`src/rtl/exe_hazard_ctrl.sv`:
```
// EXE-stage sequencing: MUL hold, load-use interlock,
// taken-branch flush and HALT freeze for PC, IF/ID and ID/EX.
module exe_hazard_ctrl #(
  parameter int MUL_LAT = 4,
  parameter int REG_W   = 5
) (
  input  logic        clk,
  input  logic        rst_n,
  input  logic [31:0] ir_id,
  input  logic        id_valid,
  input  logic [31:0] ir_ex,
  input  logic        ex_valid,
  input  logic        br_taken,
  output logic        pc_stall,
  output logic        ifid_stall,
  output logic        ifid_flush,
  output logic        idex_stall,
  output logic        idex_flush,
  output logic        exmem_bubble,
  output logic        halted
);

  localparam logic [5:0] OP_LW   = 6'b100000;
  localparam logic [5:0] OP_SW   = 6'b100001;
  localparam logic [5:0] OP_HALT = 6'b111111;
  localparam logic [3:0] MUL_INIT = 4'(MUL_LAT - 2);

  typedef enum logic [1:0] {
    S_RUN,
    S_MUL,
    S_HALT
  } state_t;

  state_t     state, state_n;
  logic [3:0] mul_cnt, cnt_n;

  logic [5:0]       op_id, op_ex;
  logic [REG_W-1:0] rs_id, rt_id, rt_ex;
  logic             rs_used, rt_used;
  logic             ex_halt, ex_br, ex_mul, ex_lw;
  logic             halt_ev, br_ev, mul_ev, lu_ev;
  logic             unused;

  assign op_id = ir_id[31:26];
  assign op_ex = ir_ex[31:26];
  assign rs_id = ir_id[25 -: REG_W];
  assign rt_id = ir_id[20 -: REG_W];
  assign rt_ex = ir_ex[20 -: REG_W];
  assign unused = ^{ir_id[15:0], ir_ex[25:21], ir_ex[15:0]};

  assign rs_used = (op_id != OP_HALT);
  assign rt_used = (op_id[5:4] == 2'b00) || (op_id == OP_SW);

  assign ex_halt = (op_ex == OP_HALT);
  assign ex_br   = (op_ex[5:1] == 5'b11010);
  assign ex_mul  = !op_ex[5] && (op_ex[3:0] == 4'd2);
  assign ex_lw   = (op_ex == OP_LW);

  assign halt_ev = ex_valid && ex_halt;
  assign br_ev   = ex_valid && ex_br && br_taken;
  assign mul_ev  = ex_valid && ex_mul && (MUL_LAT > 1);
  assign lu_ev   = ex_valid && ex_lw && id_valid &&
                   (rt_ex != '0) &&
                   ((rs_used && rs_id == rt_ex) ||
                    (rt_used && rt_id == rt_ex));

  always_ff @(posedge clk) begin
    if (!rst_n) begin
      state   <= S_RUN;
      mul_cnt <= '0;
    end else begin
      state   <= state_n;
      mul_cnt <= cnt_n;
    end
  end

  always_comb begin
    state_n      = state;
    cnt_n        = mul_cnt;
    pc_stall     = 1'b0;
    ifid_stall   = 1'b0;
    ifid_flush   = 1'b0;
    idex_stall   = 1'b0;
    idex_flush   = 1'b0;
    exmem_bubble = 1'b0;
    halted       = 1'b0;
    if (rst_n) begin
      unique case (state)
        S_RUN: begin
          if (halt_ev) begin
            state_n    = S_HALT;
            pc_stall   = 1'b1;
            ifid_flush = 1'b1;
            idex_flush = 1'b1;
          end else if (br_ev) begin
            ifid_flush = 1'b1;
            idex_flush = 1'b1;
          end else if (mul_ev) begin
            state_n      = S_MUL;
            cnt_n        = MUL_INIT;
            pc_stall     = 1'b1;
            ifid_stall   = 1'b1;
            idex_stall   = 1'b1;
            exmem_bubble = 1'b1;
          end else if (lu_ev) begin
            pc_stall   = 1'b1;
            ifid_stall = 1'b1;
            idex_flush = 1'b1;
          end
        end
        S_MUL: begin
          // count 0 is the final EXE cycle: result leaves this cycle
          if (mul_cnt != '0) begin
            cnt_n        = mul_cnt - 4'd1;
            pc_stall     = 1'b1;
            ifid_stall   = 1'b1;
            idex_stall   = 1'b1;
            exmem_bubble = 1'b1;
          end else begin
            state_n = S_RUN;
          end
        end
        S_HALT: begin
          pc_stall   = 1'b1;
          ifid_stall = 1'b1;
          idex_stall = 1'b1;
          halted     = 1'b1;
        end
        default: begin
          state_n = S_RUN;
          cnt_n   = '0;
        end
      endcase
    end
  end

endmodule

```
`config.mk`:
```
export PLATFORM = asap7
export DESIGN_NAME = exe_hazard_ctrl
export DESIGN_NICKNAME = d
export VERILOG_FILES = /design/src/rtl/exe_hazard_ctrl.sv
export SDC_FILE = /design/constraint.sdc
export NUM_CORES = 1
export LEC_CHECK = 0
export BUFFER_PORTS_ARGS = -buffer_cell BUFx2_ASAP7_75t_R
export CELL_PAD_IN_SITES_DETAIL_PLACEMENT = 2
export CELL_PAD_IN_SITES_GLOBAL_PLACEMENT = 2
export CORE_MARGIN = 1
export CORE_UTILIZATION = 20
export CORNER = TC
export DETAILED_ROUTE_END_ITERATION = 6
export PLACE_DENSITY = 0.92
export SYNTH_ARGS = -nofsm -noshare
export SYNTH_HDL_FRONTEND = slang
export SYNTH_SLANG_ARGS = --single-unit
```
`constraint.sdc`:
```
# times in ps, capacitances in fF
create_clock -name clk -period 330 [get_ports clk]
set_clock_uncertainty 5 [all_clocks]
set_input_delay 16.5 -clock clk [delete_from_list [all_inputs] [get_ports clk]]
set_output_delay 16.5 -clock clk [all_outputs]
set_load 0.5 [all_outputs]
```
; ---- Word-level counts from Yosys, hierarchy flattened
; Index checks and enable logic that the tools add are counted.
; W data, S select, Z words.
[op_classes]
bitwise = 1
n_eq_ne = 17
add_sub_neg = 1
muxes = 38
n_reduce_logical = 20
[op_table]
columns = operator, n
row1 = $mux W1, 24
row2 = $eq A6 B6 Y1 const B, 3
row3 = $mux W4, 4
row4 = $pmux W4 S3, 1
row5 = $logic_and A1 B1 Y1, 11
row6 = $eq A5 B5 Y1, 2
row7 = $ne A2 B2 Y1 const B, 5
row8 = $pmux W1 S3, 3
row9 = $mux W2, 4
row10 = $ne A3 B3 Y1 const B, 2
row11 = $ne A6 B6 Y1 const B, 1
row12 = $pmux W2 S3, 1
row13 = $eq A5 B5 Y1 const B, 1
row14 = $reduce_and A5 Y1, 1
row15 = $reduce_bool A5 Y1, 1
row16 = $eq A4 B2 Y1 const B, 1
row17 = $logic_not A2 Y1, 2
row18 = $reduce_and A4 Y1, 1
row19 = $reduce_bool A4 Y1, 1
row20 = $sub A4 B1 Y4 const B, 1
row21 = $eq A2 B1 Y1 const B, 1
row22 = $eq A2 B2 Y1 const B, 1
row23 = $logic_or A1 B1 Y1, 2
row24 = $pmux W1 S2, 1
row25 = other kinds (2), 2
[word_totals]
output_inout_bits = 7
ff_bits = 6
wordCells = 79
input_bits = 69

; ---- Logic depth before layout (Yosys ltp)
[depth]
word_depth = 11
mapped_depth = 5
depth_no_buf = 5

; ---- Worst setup path before layout
; Ideal clock, no wire load.
[synth_timing]
path_kind = reg2out
from = register mul_cnt[0]
to = output port pc_stall
stages_incl_launch_ff = 6
n_path_buf = 0
required_time_ps = 308.5
path_slack_ps = 105.4
arrival_time_ps = 203.1
cell_sequence = DFFHQNx1 -> AND4x1 -> INVx1 -> AND2x2 -> OR4x1 -> OA21x2
[synth_between]
elab_chain_cells = 4
[synth_rtl]
columns = element, line_no
row1 = from (decl), 35  ; logic [3:0] mul_cnt, cnt_n;
row2 = from (signal assigned), 73  ; mul_cnt <= cnt_n;
row3 = $reduce_bool A4 Y1, 113  ; if (mul_cnt != '0) begin
row4 = $mux W1, 113
row5 = $pmux W1 S3, 88  ; unique case (state)
row6 = $mux W1, 87  ; if (rst_n) begin
row7 = to (decl), 14  ; output logic pc_stall,
; No other way between the ends.

; ---- Final worst setup path
; Ends and elaborated chain as after synthesis.

==> impl_metrics.csv <==
group,metric,value,unit
synthesis,parity_gate_share_of_the_synthesized_area_counting_xor_and_xnor_cells,16.8,%
setup_path,critical_path_class,"flop to output port",
clock_network,worstSkewPairLatency,37,ps
synthesis,synth_comb_area_leader,"simple AND/OR/NAND/NOR gates",
global_routing,grt_pass1_vias,1011,
clock_network,clock_sink_total,6,
timing,setup-violations-final,0,
clock_network,ctsResizeCount,0,
power,highest_ir_drop_seen_on_vdd,0.000711,V
clock_network,clock_tree_from_tritoncts,"built",
route,drt-initial-drc-count,18,
timing,drv_slew,0,
timing,grt_setup_unrepaired,"no",
clock_network,cts_max_path_buffers,2,
layout,areaGrowthSynthToFinish,45.9,%
timing,hold_viol,0,
clock_network,cts_buffers,3,
place,detailed_place_hpwl,262,um
synthesis,post_synth_num_cell_types,25,
timing,final.setup.tns,0,ps
layout,fill_cells,281,
global_routing,globalRoute.totalOverflow,0,
route,routedWlPerCell,1.65,um
clock_network,ctsRootBufferMaster,"BUFx2_ASAP7_75t_R",
floorplanning,io_pins,76,
global_routing,gr-usage-all-layers,4.81,%
timing,timing.fmax,3380,MHz
floorplanning,die_height,8.90,um
synthesis,synth-adder-area-share,0,%
power,leakagePower,12.4,nW
route,final_antenna_violating_net_count,0,
timing,worst_slew_pin_slew,55.5,ps
route,viasPerCell,5.32,
worst_hold_path,worst_hold_path_type,"primary input to flop",
floorplanning,floorplan.core_area,46.3,um^2
synthesis,synth-compound-area-share,19.3,%
synthesis,synth.cell_area,9.52,um^2
power,power_density,4260,mW/mm^2
synthesis,syn_nets,153,
setup_path,crit_required,309,ps
floorplanning,fp-row-count,25,
global_routing,global_route_wire_length_before_repair,475,um
timing,timing.slew.headroom,82.6,%
clock_network,cts_post_setup_buffers_inserted,0,
floorplanning,die-area,79.2,um^2
global_routing,grt_start_max_net_pins,12,
layout,fraction_of_final_layout_cells_sized_beyond_drive_strength_1,54.8,%
setup_path,critical_path.endpoint_type,"output port",
floorplanning,initial_cell_density_of_the_core,20.6,%
layout,antenna_cells,0,
timing,final.min_clock_period,296,ps
floorplanning,die_w,8.90,um
status,run_status,"completed",
synthesis,synth-seq-area-share,18.4,%
route,postRouteWirelength,287,um
place,detailedPlace.worstSlack,75.8,ps
synthesis,synth_cells,84,
clock_network,cts_htree_levels,1,
timing,setup_slack,34.2,ps
route,first_pass_iters,2,
power,power.total,59.2,uW
synthesis,syn_avg_cell_area,0.113,um^2
setup_path,start_kind,"flop",
route,drc,0,
setup_path,worst-path-max-fanout,6,
layout,nNetsFinal,195,
synthesis,ys_warn_count,1,
place,place_congestion,0.498,
place,port_buffers,38,
clock_network,cts.hold.buffers_added,0,
synthesis,post_synthesis_share_of_cell_area_spent_on_and_or_nand_and_nor_gates,39.2,%
job,timing.max_cap.violations,0,
synthesis,count_of_state_elements_after_synthesis,6,
setup_path,worstPathArrival,274,ps
clock_network,cts.reportedPaths.clkPinSlew,14,ps
route,routed-via-count,925,
timing,final_min_period_over_clock_period,89.6,%
==> registers in the layout (all words and copies together) (netlist names) <==
signal / count
mul_cnt: 4
state: 2
==> final timing paths <==
path	from	end	slack [ps]	cells after the start
worst max-delay path	mul_cnt[0]$_SDFFE_PN0P_	pc_stall	34	6
worst min-delay path	rst_n	mul_cnt[1]$_SDFFE_PN0P_	6	2
worst min register to register	state[1]$_SDFFE_PN0P_	state[0]$_SDFFE_PN0P_	60	1
worst max register to register	state[1]$_SDFFE_PN0P_	mul_cnt[2]$_SDFFE_PN0P_	93	5
==> cells in the final DEF, fill, tap and decap left out <==
| cell type | count |
|---|---|
| BUFx2_ASAP7_75t_R | 41 |
| INVx1_ASAP7_75t_R | 10 |
| AND3x1_ASAP7_75t_R | 9 |
| OA21x2_ASAP7_75t_R | 7 |
| DFFHQNx1_ASAP7_75t_R | 6 |
| NOR2x1_ASAP7_75t_R | 5 |
| AND4x1_ASAP7_75t_R | 5 |
| XNOR2x2_ASAP7_75t_R | 5 |
| XOR2x2_ASAP7_75t_R | 5 |
| OR4x1_ASAP7_75t_R | 4 |
| AO21x1_ASAP7_75t_R | 4 |
| AND2x2_ASAP7_75t_R | 4 |
| OR3x1_ASAP7_75t_R | 3 |
| NAND2x1_ASAP7_75t_R | 2 |
| AND4x2_ASAP7_75t_R | 2 |
| OR2x2_ASAP7_75t_R | 2 |
| AO32x1_ASAP7_75t_R | 2 |
| NAND3x1_ASAP7_75t_R | 1 |
| AOI211x1_ASAP7_75t_R | 1 |
| OR5x1_ASAP7_75t_R | 1 |
| AND5x1_ASAP7_75t_R | 1 |
| OAI21x1_ASAP7_75t_R | 1 |
| OA211x2_ASAP7_75t_R | 1 |
| AO22x1_ASAP7_75t_R | 1 |
| BUFx3_ASAP7_75t_R | 1 |
==> cells in the mapped netlist (all sizes together) <==
cell type	number	area [um^2]
AND2	4	0.350
AND3	9	0.787
AND4	7	0.744
AND5	1	0.117
AO21	4	0.350
AO22	1	0.131
AO32	2	0.233
AOI211	1	0.175
BUF	2	0.160
DFFHQN	6	1.75
INV	10	0.437
NAND2	2	0.175
NAND3	1	0.160
NOR2	5	0.437
OA21	7	0.714
OA211	1	0.117
OAI21	1	0.117
OR2	2	0.175
OR3	3	0.262
OR4	4	0.408
OR5	1	0.117
XNOR2	5	0.802
XOR2	5	0.802
==> power by group <==
part	total, mW	switching [mW]	leakage [nW]	internal (mW)
Combinational	0.0196	0.00753	10.9	0.0121
Clock	0.0175	0.00831	0.205	0.00923
Sequential	0.0221	0.000175	1.31	0.0219
Total	0.0592	0.0160	12.4	0.0432
==> cell type report <==
type                       instances  area [um^2]  share of cell area, %
clock buffer                       3        0.219                   1.57
inverter                          10        0.437                   3.15
multi-input combinational         66         7.17                   51.6
sequential                         6         1.75                   12.6
tap                               50         1.46                   10.5
timing repair buffer              39         2.86                   20.6
==> per-stage QoR <==
stage | cells | hold WS, ps | area, um^2 | util, %
floorplan | 84 | 41.2 | 9.52 | -
global placement | 171 | 46.5 | 13.7 | 29.5
detailed placement | 171 | 47.4 | 13.7 | 29.5
CTS | 174 | 6.20 | 13.9 | 30.0
global route | 174 | 7.06 | 13.9 | 30.0
finish | 174 | 5.74 | 13.9 | 30.0
==> per-layer routing <==
metal | vias up | wire (um) | GRT usage (%)
M2 | 475 | 105 | 8.47
M1 | 385 | - | -
M4 | 13 | 35 | 3.70
M6 | 0 | 0 | 0
M7 | - | 0 | 0
M5 | 0 | 11 | 1.55
M3 | 52 | 134 | 9.76
==> worst max-delay path, cell delays in order, from the launching register on <==
cell and delay (ps):
DFFHQNx1_ASAP7_75t_R 71, AND4x1_ASAP7_75t_R 44, INVx1_ASAP7_75t_R 13, AND2x2_ASAP7_75t_R 26, OR4x1_ASAP7_75t_R 38, OA21x2_ASAP7_75t_R 25
BUFx2_ASAP7_75t_R 18
==> cells by family (layout without fill, tap and decap cells) <==
group / Yosys count / count (layout)
AO/OA/AOI/OAI: 17 / 17
XOR/XNOR: 10 / 10
buffers and inverters: 12 / 52
flip-flops: 6 / 6
AND/OR/NAND/NOR: 39 / 39
Note: power is estimated with default switching activity, not from simulation.
